`src/rtl/video_in_pack_if.sv`:
```
`default_nettype none
// ============================================================================
// Module   : video_in_pack_if
// Purpose  : Pixel-stream input, FIFO write side and status of video_in_pack.
//            Optional error counters exist when VIDEO_IN_ERR_CNT_EN is defined.
// Revision : 1.0  initial release
// ============================================================================
interface video_in_pack_if #(
  parameter int PIX_W = 8,
  parameter int PACK  = 4
);
  logic                  line_valid;
  logic                  frame_valid;
  logic [PIX_W-1:0]      pixel_in;
  logic                  fifo_full;
  logic                  w_e;
  logic [PIX_W*PACK-1:0] w_data;
  logic                  frame_done;
  logic                  err_line;
  logic                  err_frame;
  logic                  ovf;
`ifdef VIDEO_IN_ERR_CNT_EN
  logic [15:0]           err_line_cnt;
  logic [15:0]           err_frame_cnt;
  logic [15:0]           ovf_cnt;
`endif

`ifdef VIDEO_IN_ERR_CNT_EN
  modport master (
    output line_valid, frame_valid, pixel_in, fifo_full,
    input  w_e, w_data, frame_done, err_line, err_frame, ovf,
    input  err_line_cnt, err_frame_cnt, ovf_cnt
  );
  modport slave (
    input  line_valid, frame_valid, pixel_in, fifo_full,
    output w_e, w_data, frame_done, err_line, err_frame, ovf,
    output err_line_cnt, err_frame_cnt, ovf_cnt
  );
`else
  modport master (
    output line_valid, frame_valid, pixel_in, fifo_full,
    input  w_e, w_data, frame_done, err_line, err_frame, ovf
  );
  modport slave (
    input  line_valid, frame_valid, pixel_in, fifo_full,
    output w_e, w_data, frame_done, err_line, err_frame, ovf
  );
`endif
endinterface
`default_nettype wire

```
`src/rtl/video_in_pack.sv`:
```
`default_nettype none
// ============================================================================
// Module   : video_in_pack
// Purpose  : Video capture front-end: geometry check and PACK-pixel word packing
//            into a downstream FIFO. VIDEO_IN_ERR_CNT_EN adds error counters.
// Revision : 1.0  initial release
// ============================================================================
module video_in_pack #(
  parameter int PIX_W  = 8,
  parameter int PACK   = 4,
  parameter int WIDTH  = 640,
  parameter int HEIGHT = 480,
  parameter int CW     = 10
) (
  input wire             clk,
  input wire             RST,
  video_in_pack_if.slave bus
);
  localparam int c_SW = (PACK > 1) ? $clog2(PACK) : 1;
  localparam int c_DW = PIX_W * PACK;

  generate
    if (WIDTH % PACK != 0) begin : g_chk_pack
      $error("video_in_pack: WIDTH must be a multiple of PACK");
    end
    if ((2 ** CW) <= WIDTH || (2 ** CW) <= HEIGHT) begin : g_chk_cw
      $error("video_in_pack: CW too small for WIDTH/HEIGHT");
    end
  endgenerate

  typedef enum logic [1:0] {
    S_SYNC  = 2'd0,
    S_IDLE  = 2'd1,
    S_FRAME = 2'd2
  } state_t;

  state_t            r_state, w_state_nxt;
  logic [CW-1:0]     r_col, r_row, w_row_end;
  logic              r_col_over, r_row_over, w_row_over_end;
  logic [c_SW-1:0]   r_slot;
  logic [c_DW-1:0]   r_pack, w_pack_nxt, r_w_data;
  logic              r_lv_q, r_w_e, r_frame_done, r_err_line, r_err_frame, r_ovf;
  logic              w_accept, w_line_end, w_frame_end, w_in_range;
  logic              w_line_bad, w_frame_bad, w_last_slot, w_drop;

  always_comb begin
    w_state_nxt = r_state;
    case (r_state)
      S_SYNC:  if (!bus.frame_valid) w_state_nxt = S_IDLE;
      S_IDLE:  if (bus.frame_valid)  w_state_nxt = S_FRAME;
      S_FRAME: if (!bus.frame_valid) w_state_nxt = S_IDLE;
      default: w_state_nxt = S_SYNC;
    endcase
  end

  always_comb begin
    w_accept    = (r_state != S_SYNC) && bus.frame_valid && bus.line_valid;
    w_line_end  = r_lv_q && !w_accept;
    w_frame_end = (r_state == S_FRAME) && !bus.frame_valid;
    w_in_range  = (r_col < CW'(WIDTH)) && (r_row < CW'(HEIGHT));
    w_last_slot = (r_slot == c_SW'(PACK - 1));
    w_drop      = w_accept && w_in_range && w_last_slot && bus.fifo_full;
    // Counters stop at the limit; the over flags remember that it was exceeded.
    w_row_end      = r_row;
    w_row_over_end = r_row_over;
    if (w_line_end && (r_col != '0)) begin
      if (r_row == CW'(HEIGHT)) w_row_over_end = 1'b1;
      else                      w_row_end      = r_row + CW'(1);
    end
    w_line_bad  = (r_col != CW'(WIDTH)) || r_col_over;
    w_frame_bad = (w_row_end != CW'(HEIGHT)) || w_row_over_end;
    w_pack_nxt  = r_pack;
    for (int i = 0; i < PACK; i++) begin
      if (r_slot == c_SW'(i)) w_pack_nxt[(PACK-1-i)*PIX_W +: PIX_W] = bus.pixel_in;
    end
  end

  always_ff @(posedge clk) begin
    if (RST) begin
      r_state      <= S_SYNC;
      r_col        <= '0;
      r_row        <= '0;
      r_col_over   <= 1'b0;
      r_row_over   <= 1'b0;
      r_slot       <= '0;
      r_pack       <= '0;
      r_lv_q       <= 1'b0;
      r_w_e        <= 1'b0;
      r_w_data     <= '0;
      r_frame_done <= 1'b0;
      r_err_line   <= 1'b0;
      r_err_frame  <= 1'b0;
      r_ovf        <= 1'b0;
    end else begin
      r_state      <= w_state_nxt;
      r_lv_q       <= w_accept;
      r_w_e        <= 1'b0;
      r_frame_done <= 1'b0;
      r_err_line   <= 1'b0;
      r_err_frame  <= 1'b0;
      if (w_accept) begin
        if (r_col == CW'(WIDTH)) r_col_over <= 1'b1;
        else                     r_col      <= r_col + CW'(1);
        if (w_in_range) begin
          r_pack <= w_pack_nxt;
          r_slot <= w_last_slot ? '0 : r_slot + c_SW'(1);
          if (w_last_slot) begin
            if (bus.fifo_full) begin
              r_ovf <= 1'b1;
            end else begin
              r_w_e    <= 1'b1;
              r_w_data <= w_pack_nxt;
            end
          end
        end
      end
      if (w_line_end) begin
        r_err_line <= w_line_bad;
        r_col      <= '0;
        r_col_over <= 1'b0;
        r_slot     <= '0;
        r_row      <= w_row_end;
        r_row_over <= w_row_over_end;
      end
      if (w_frame_end) begin
        r_frame_done <= 1'b1;
        r_err_frame  <= w_frame_bad;
        r_col        <= '0;
        r_col_over   <= 1'b0;
        r_row        <= '0;
        r_row_over   <= 1'b0;
        r_slot       <= '0;
      end
    end
  end

  assign bus.w_e        = r_w_e;
  assign bus.w_data     = r_w_data;
  assign bus.frame_done = r_frame_done;
  assign bus.err_line   = r_err_line;
  assign bus.err_frame  = r_err_frame;
  assign bus.ovf        = r_ovf;

`ifdef VIDEO_IN_ERR_CNT_EN
  logic [15:0] r_err_line_cnt, r_err_frame_cnt, r_ovf_cnt;

  always_ff @(posedge clk) begin
    if (RST) begin
      r_err_line_cnt  <= '0;
      r_err_frame_cnt <= '0;
      r_ovf_cnt       <= '0;
    end else begin
      if (w_line_end && w_line_bad && (r_err_line_cnt != 16'hFFFF))
        r_err_line_cnt <= r_err_line_cnt + 16'd1;
      if (w_frame_end && w_frame_bad && (r_err_frame_cnt != 16'hFFFF))
        r_err_frame_cnt <= r_err_frame_cnt + 16'd1;
      if (w_drop && (r_ovf_cnt != 16'hFFFF))
        r_ovf_cnt <= r_ovf_cnt + 16'd1;
    end
  end

  assign bus.err_line_cnt  = r_err_line_cnt;
  assign bus.err_frame_cnt = r_err_frame_cnt;
  assign bus.ovf_cnt       = r_ovf_cnt;
`endif
endmodule
`default_nettype wire

```
`src/flat_wrapper.sv`:
```
// flat-port wrapper written by rule: the top's interface ports become plain ports
module video_in_pack_flat 
#(
  parameter int PIX_W  = 8,
  parameter int PACK   = 4,
  parameter int WIDTH  = 640,
  parameter int HEIGHT = 480,
  parameter int CW     = 10
)
  (clk, RST, bus_line_valid, bus_frame_valid, bus_pixel_in, bus_fifo_full, bus_w_e, bus_w_data, bus_frame_done, bus_err_line, bus_err_frame, bus_ovf);
  video_in_pack_if #(.PIX_W(PIX_W), .PACK(PACK)) bus_i ();
  input wire clk;
  input wire RST;
  input wire logic [$bits(bus_i.line_valid)-1:0] bus_line_valid;
  input wire logic [$bits(bus_i.frame_valid)-1:0] bus_frame_valid;
  input wire logic [$bits(bus_i.pixel_in)-1:0] bus_pixel_in;
  input wire logic [$bits(bus_i.fifo_full)-1:0] bus_fifo_full;
  output wire logic [$bits(bus_i.w_e)-1:0] bus_w_e;
  output wire logic [$bits(bus_i.w_data)-1:0] bus_w_data;
  output wire logic [$bits(bus_i.frame_done)-1:0] bus_frame_done;
  output wire logic [$bits(bus_i.err_line)-1:0] bus_err_line;
  output wire logic [$bits(bus_i.err_frame)-1:0] bus_err_frame;
  output wire logic [$bits(bus_i.ovf)-1:0] bus_ovf;
  assign bus_i.line_valid = bus_line_valid;
  assign bus_i.frame_valid = bus_frame_valid;
  assign bus_i.pixel_in = bus_pixel_in;
  assign bus_i.fifo_full = bus_fifo_full;
  assign bus_w_e = bus_i.w_e;
  assign bus_w_data = bus_i.w_data;
  assign bus_frame_done = bus_i.frame_done;
  assign bus_err_line = bus_i.err_line;
  assign bus_err_frame = bus_i.err_frame;
  assign bus_ovf = bus_i.ovf;
  video_in_pack #(.PIX_W(PIX_W), .PACK(PACK), .WIDTH(WIDTH), .HEIGHT(HEIGHT), .CW(CW)) u_core (.clk(clk), .RST(RST), .bus(bus_i));
endmodule
```
`config.mk`:
```
export PLATFORM = ihp-sg13g2
export DESIGN_NAME = video_in_pack_flat
export DESIGN_NICKNAME = d
export VERILOG_FILES = /design/src/rtl/video_in_pack_if.sv /design/src/rtl/video_in_pack.sv /design/src/flat_wrapper.sv
export SDC_FILE = /design/constraint.sdc
export NUM_CORES = 1
export LEC_CHECK = 0
export BUFFER_PORTS_ARGS = -buffer_cell sg13g2_buf_4
export CAP_MARGIN = 40
export CORE_AREA = 20 20 149 152
export DETAILED_ROUTE_END_ITERATION = 8
export DIE_AREA = 0 0 169 172
export PLACE_DENSITY = 0.72
export SLEW_MARGIN = 20
export SYNTH_ARGS = -nofsm -noshare
export SYNTH_HDL_FRONTEND = slang
export SYNTH_SLANG_ARGS = --single-unit
```
`constraint.sdc`:
```
create_clock -name clk -period 2.2 [get_ports clk]
set_input_delay 0.44 -clock clk [delete_from_list [all_inputs] [get_ports clk]]
set_output_delay 0.44 -clock clk [all_outputs]
set_load 0.005 [all_outputs]
```
==> results of run 1 <==
[critical path: stages, from the launching register on]
cell and delay (ns):
dfrbpq_1 0.20, or2_1 0.17, nand4_1 0.14, buf_1 0.16, nor4_2 0.19, buf_1 0.28
nand2_2 0.10, a21oi_2 0.07
[cells by family after synthesis]
kind of cell	Yosys count
multiplexers	9
AO/OA/AOI/OAI	64
other	1
flip-flops	88
buffers and inverters	39
XOR/XNOR	18
AND/OR/NAND/NOR	211
[layout make-up]
type                    instances  share of cell area
tie cells                      88              0.0679
repair buffers                 86               0.104
flip-flops and latches         88               0.458
inverters                       9             0.00521
multi-input cells             302               0.318
clock buffers                  17              0.0417
clock inverters                 8             0.00463
[sequential cells by signal, summed over array words and instances, names as in the netlist]
name	count
u_core.bus.err_frame	1
u_core.bus.err_line	1
u_core.bus.frame_done	1
u_core.bus.ovf	1
u_core.bus.w_data	32
u_core.bus.w_e	1
u_core.r_col	10
u_core.r_col_over	1
u_core.r_lv_q	1
u_core.r_pack	24
u_core.r_row	10
u_core.r_row_over	1
u_core.r_slot	2
u_core.r_state	2
[path summary, 6_finish.rpt]
check / start / endpoint / slack (ns) / depth (start not counted)
setup reg to reg: u_core.r_state[0]$_SDFFE_PP0P_ / u_core.bus.w_data[4]$_SDFFE_PP0P_ / 0.76 / 7
setup / recovery: u_core.r_state[0]$_SDFFE_PP0P_ / u_core.bus.w_data[4]$_SDFFE_PP0P_ / 0.76 / 7
hold / removal: RST / u_core.r_lv_q$_SDFF_PP0_ / 0.26 / 2
hold reg to reg: u_core.bus.ovf$_SDFFE_PP0P_ / u_core.bus.ovf$_SDFFE_PP0P_ / 0.29 / 2
[per-layer routing]
metal | track usage | vias up | wire, microns
Metal1 | - | 1768 | -
Metal2 | 0.161 | 1400 | 7350
Metal3 | 0.0947 | 14 | 5240
Metal4 | 0 | 0 | 43
Metal5 | 0 | - | 0
[cell usage in the layout, fill, tap and decap left out, types with 4 or more instances in the layout]
cell      Yosys  routed
a21oi_1      50      50
a21oi_2       9       9
and4_1        4       4
buf_1        14      36
buf_4         2      50
buf_8         5      16
dfrbpq_1     88      88
inv_1         9      17
mux2_1        9       9
nand2_1      57      57
nand2_2       8       8
nand2b_1     26      26
nand3_1       8       8
nand4_1      25      25
nor2_1       41      41
nor3_1        8       8
nor4_1        6       6
o21ai_1       4       4
tiehi         1      88
xnor2_1       7       7
xor2_1       11      11
[metrics by stage]
stage                     area (sq um)  cells  worst slack (ns)  hold WS [ns]  utilization
after global routing              9410    598             0.596         0.242        0.569
after CTS                         9410    598             0.753         0.253        0.569
after floorplan                   8320    517             0.738         0.262            -
after global placement            8970    573             0.499         0.273        0.543
final                             9410    598             0.761         0.263        0.569
after detailed placement          8970    573             0.491         0.279        0.543
[report_power, final]
group          internal (mW)  total (mW)  switching (mW)
Sequential              2.17        2.18         0.00383
Combinational         0.0262      0.0880          0.0617
Clock                  0.559       0.967           0.408
Total                   2.76        3.23           0.474
[synthesized netlist by cell type, types with 2 or more instances]
cell,n
dfrbpq_1,88
nand2_1,57
a21oi_1,50
nor2_1,41
nand2b_1,26
nand4_1,25
buf_1,14
xor2_1,11
a21oi_2,9
buf_2,9
inv_1,9
mux2_1,9
nand2_2,8
nand3_1,8
nor3_1,8
xnor2_1,7
nor4_1,6
buf_8,5
and4_1,4
o21ai_1,4
and2_1,3
and3_1,3
nor2_2,3
nor2b_1,3
nor3_2,3
nor4_2,3
or2_1,3
or3_1,3
buf_4,2
==> results.yml, run 1 <==
worst_setup_path:
  end_kind: "flip-flop"
  critPathKind: "reg2reg"
  critPathLaunchType: "flip-flop"
  crit_required_ns: 2.40
  crit_arrival_ns: 1.64
  crit_fanout: 8
sta:
  tns_ns: 0
  skew_ns: 0.00354
  max_clock_freq_mhz: 695
  worst-slew-pin-transition_ns: 0.445
  post-route-min-period_ns: 1.44
  maxSlewHeadroom: 0.822
  timing.final.crit_share: 0.654
  finalHoldViolCount: 0
  maxSlewViolCount: 0
  setup_viol: 0
  rsz0062_at_grt: "no"
  drv_fanout: 1
floorplanning:
  fp.coreArea_sq_mm: 0.0165
  die_w_microns: 169
  io-pin-count: 50
  die_h_microns: 172
  rows: 34
  start_util: 0.465
  tap_cells: 0
  die_area_sq_mm: 0.0291
power_and_ir_drop:
  p_leak_nw: 493
  power_density_mw_per_mm2: 344
  ir_drop_mv: 5.32
  power_mw: 3.23
logic_synthesis:
  syn_inst: 430
  synth_area_leaders: "dfrbpq_1, a21oi_1, nand2_1, nor2_1, nand4_1"
  synth_comb_area_leader: "simple AND/OR/NAND/NOR gates"
  synth_flop_cell: "dfrbpq_1"
  syn_area_per_cell_sq_um: 17.9
  synth_top_cell_by_area: "dfrbpq_1"
  ys_seq_area_frac: 0.561
  synth_top_cell_area_share: 0.561
  synth_seq_cells: 88
  syn_area_sq_mm: 0.00769
  ys_warn_count: 1
  synthMuxAreaShare: 0.0212
  synth_compound_area_frac: 0.0824
  synth-xor-area-share: 0.0340
  ys_types: 35
  synthSimpleGateAreaFrac: 0.251
clock_tree:
  cts-root-buf: "buf_4"
  cts-hold-fix-buffers: 0
  clk_pin_slew_worst_paths_ns: 0.04
  cts.sinks: 88
  post_cts.repair.setup_buffers: 0
  cts_buffers: 17
  cts.path.max_buffers: 2
  cts.repair.resized: 0
  clk_latency_ns: 0.33
  htreeDepth: 4
  tritoncts: "done"
layout:
  multiInputGateArea_sq_mm: 0.00299
  drive_gt1_frac: 0.161
  fin_nets: 605
  syn_to_final_growth_pct: 22.4
  diodes: 0
  num-fill-cells: 896
  register_area_sq_mm: 0.00431
route:
  vias: 3182
  postRouteAntennaNets: 0
  drtPass1Iterations: 4
  drt_iter0_drc: 153
  wl_per_cell_microns: 21.1
  wl_microns: 12600
  drcViolationCount: 0
  viasPerCell: 5.32
global_routing:
  grt_pass1_vias: 3382
  antenna_found_initial: 0
  grt_usage: 0.0616
  grt_max_degree: 17
  grt-ovfl-total: 0
  grt_pass1_wl_microns: 20500
run_status:
  violations: "max-fanout violations"
  status: "complete, but fails checks"
hold_path:
  hold_class: "in2reg"
placement:
  io_buffers: 49
  gp_congestion: 0.492
  place_hpwl_microns: 9960
flow_run:
  maxCapViolCount: 0
Note: power is estimated with default switching activity, not from simulation.
==> inputs of run 2 (changes only) <==
==> constraint.sdc (replaced) <==
create_clock -name clk -period 1.4 [get_ports clk]
set_input_delay 0.28 -clock clk [delete_from_list [all_inputs] [get_ports clk]]
set_output_delay 0.28 -clock clk [all_outputs]
set_load 0.005 [all_outputs]
==> run 2 against run 1 <==
Effect of this change:
- the run still ends with max-fanout violations unresolved
- wire length grew 0.52%
- hold slack lost 0.17 ns
- design area grew 1.5%
- setup slack lost 0.66 ns
- sequential share of layout area shrank 0.70 points
- clock skew is essentially flat
- core utilization grew 0.88 points
- total power grew 57%
- combinational power grew 61%
- clock power grew 57%
- global-route usage is essentially flat
- critical path depth grew 1
- critical endpoint is now u_core.bus.w_data[3]$_SDFFE_PP0P_
- highest routed layer unchanged
==> results.yml, run 2 (same netlist as run 1, synthesis figures left out) <==
worst_setup_path:
  critPathLaunchType: "flip-flop"
  crit_required_ns: 1.61
  end_kind: "flip-flop"
  crit_arrival_ns: 1.51
  crit_fanout: 8
  critPathKind: "reg2reg"
power_and_ir_drop:
  power_mw: 5.08
  power_density_mw_per_mm2: 532
  p_leak_nw: 481
  ir_drop_mv: 7.51
floorplanning:
  die_area_sq_mm: 0.0291
  fp.coreArea_sq_mm: 0.0165
  die_w_microns: 169
  rows: 34
  tap_cells: 0
  io-pin-count: 50
  die_h_microns: 172
  start_util: 0.465
placement:
  place_hpwl_microns: 9890
  pre_cts_slack_ns: 0.0164
  io_buffers: 49
  gp_congestion: 0.489
  dp_cells: 581
  dpl-instance-area_sq_mm: 0.00909
sta:
  rsz0062_at_grt: "no"
  fin_ws_ns: 0.103
  max_clock_freq_mhz: 771
  finalHoldViolCount: 0
  timing.final.crit_share: 0.927
  skew_ns: 0.00380
  tns_ns: 0
  worst-slew-pin-transition_ns: 0.249
  setup_viol: 0
  holdWs_ns: 0.0957
  drv_fanout: 1
  post-route-min-period_ns: 1.30
  maxSlewViolCount: 0
  maxSlewHeadroom: 0.901
clock_tree:
  clk_latency_ns: 0.34
  htreeDepth: 4
  cts.path.max_buffers: 2
  cts-root-buf: "buf_4"
  post_cts.repair.setup_buffers: 0
  cts_buffers: 17
  cts.repair.resized: 0
  cts.sinks: 88
  tritoncts: "done"
  cts-hold-fix-buffers: 0
  clk_pin_slew_worst_paths_ns: 0.04
run_status:
  status: "complete, but fails checks"
  violations: "max-fanout violations"
layout:
  largest_reg_flops: 32
  final_cell_mix: "dfrbpq_1, tiehi, nand2_1"
  finish.utilization: 0.578
  final_cells: 610
  syn_to_final_growth_pct: 24.2
  diodes: 0
  num-fill-cells: 905
  fin_area_sq_mm: 0.00955
  fin_nets: 617
  drive_gt1_frac: 0.177
global_routing:
  antenna_found_initial: 0
  grt_pass1_vias: 3323
  grt_usage: 0.0612
  grt_pass1_wl_microns: 20200
  grt-ovfl-total: 0
  grt_max_degree: 17
route:
  viasPerCell: 5.32
  drcViolationCount: 0
  wl_microns: 12700
  drtPass1Iterations: 4
  wl_per_cell_microns: 20.8
  vias: 3245
  drt_iter0_drc: 120
  postRouteAntennaNets: 0
flow_run:
  maxCapViolCount: 0
hold_path:
  hold_class: "in2reg"
## run 2: layer usage
metal | global-route usage | vias to the layer above | routed length, microns
Metal4 | 0 | 0 | 73
Metal1 | - | 1789 | -
Metal5 | 0 | - | 0
Metal2 | 0.157 | 1430 | 7230
Metal3 | 0.0958 | 26 | 5400
## run 2: path summary, 6_finish.rpt
check	startpoint	end	slack (ns)	cells after the start
setup / recovery	u_core.r_col[8]$_SDFFE_PP0P_	u_core.bus.w_data[3]$_SDFFE_PP0P_	0.10	8
setup reg to reg	u_core.r_col[8]$_SDFFE_PP0P_	u_core.bus.w_data[3]$_SDFFE_PP0P_	0.10	8
hold / removal	bus_frame_valid	u_core.r_state[1]$_SDFFE_PP0P_	0.1	3
hold reg to reg	u_core.bus.ovf$_SDFFE_PP0P_	u_core.bus.ovf$_SDFFE_PP0P_	0.29	2
## run 2: report_power, final
part / total [mW] / switching [mW] / internal (mW)
registers: 3.42 / 0.00690 / 3.41
logic: 0.142 / 0.0967 / 0.0450
clock network: 1.52 / 0.639 / 0.879
total: 5.08 / 0.743 / 4.34
## run 2: final cells by class
cell class                      instances  area [sq um]  area share
Clock buffer                           17           392      0.0410
Clock inverter                          8          43.5     0.00456
Inverter                                9          49.0     0.00513
Multi-Input combinational cell        302          2990       0.313
Sequential cell                        88          4310       0.451
Tie cell                               88           639      0.0669
Timing Repair Buffer                   98          1130       0.118
## run 2: worst max-delay path: stages, from the launching register on
cell and delay, ns:
dfrbpq_1 0.21, o21ai_1 0.15, nand4_1 0.15, buf_4 0.12
nor4_2 0.17, buf_8 0.13, buf_4 0.13, nand2_2 0.06
a21oi_2 0.06
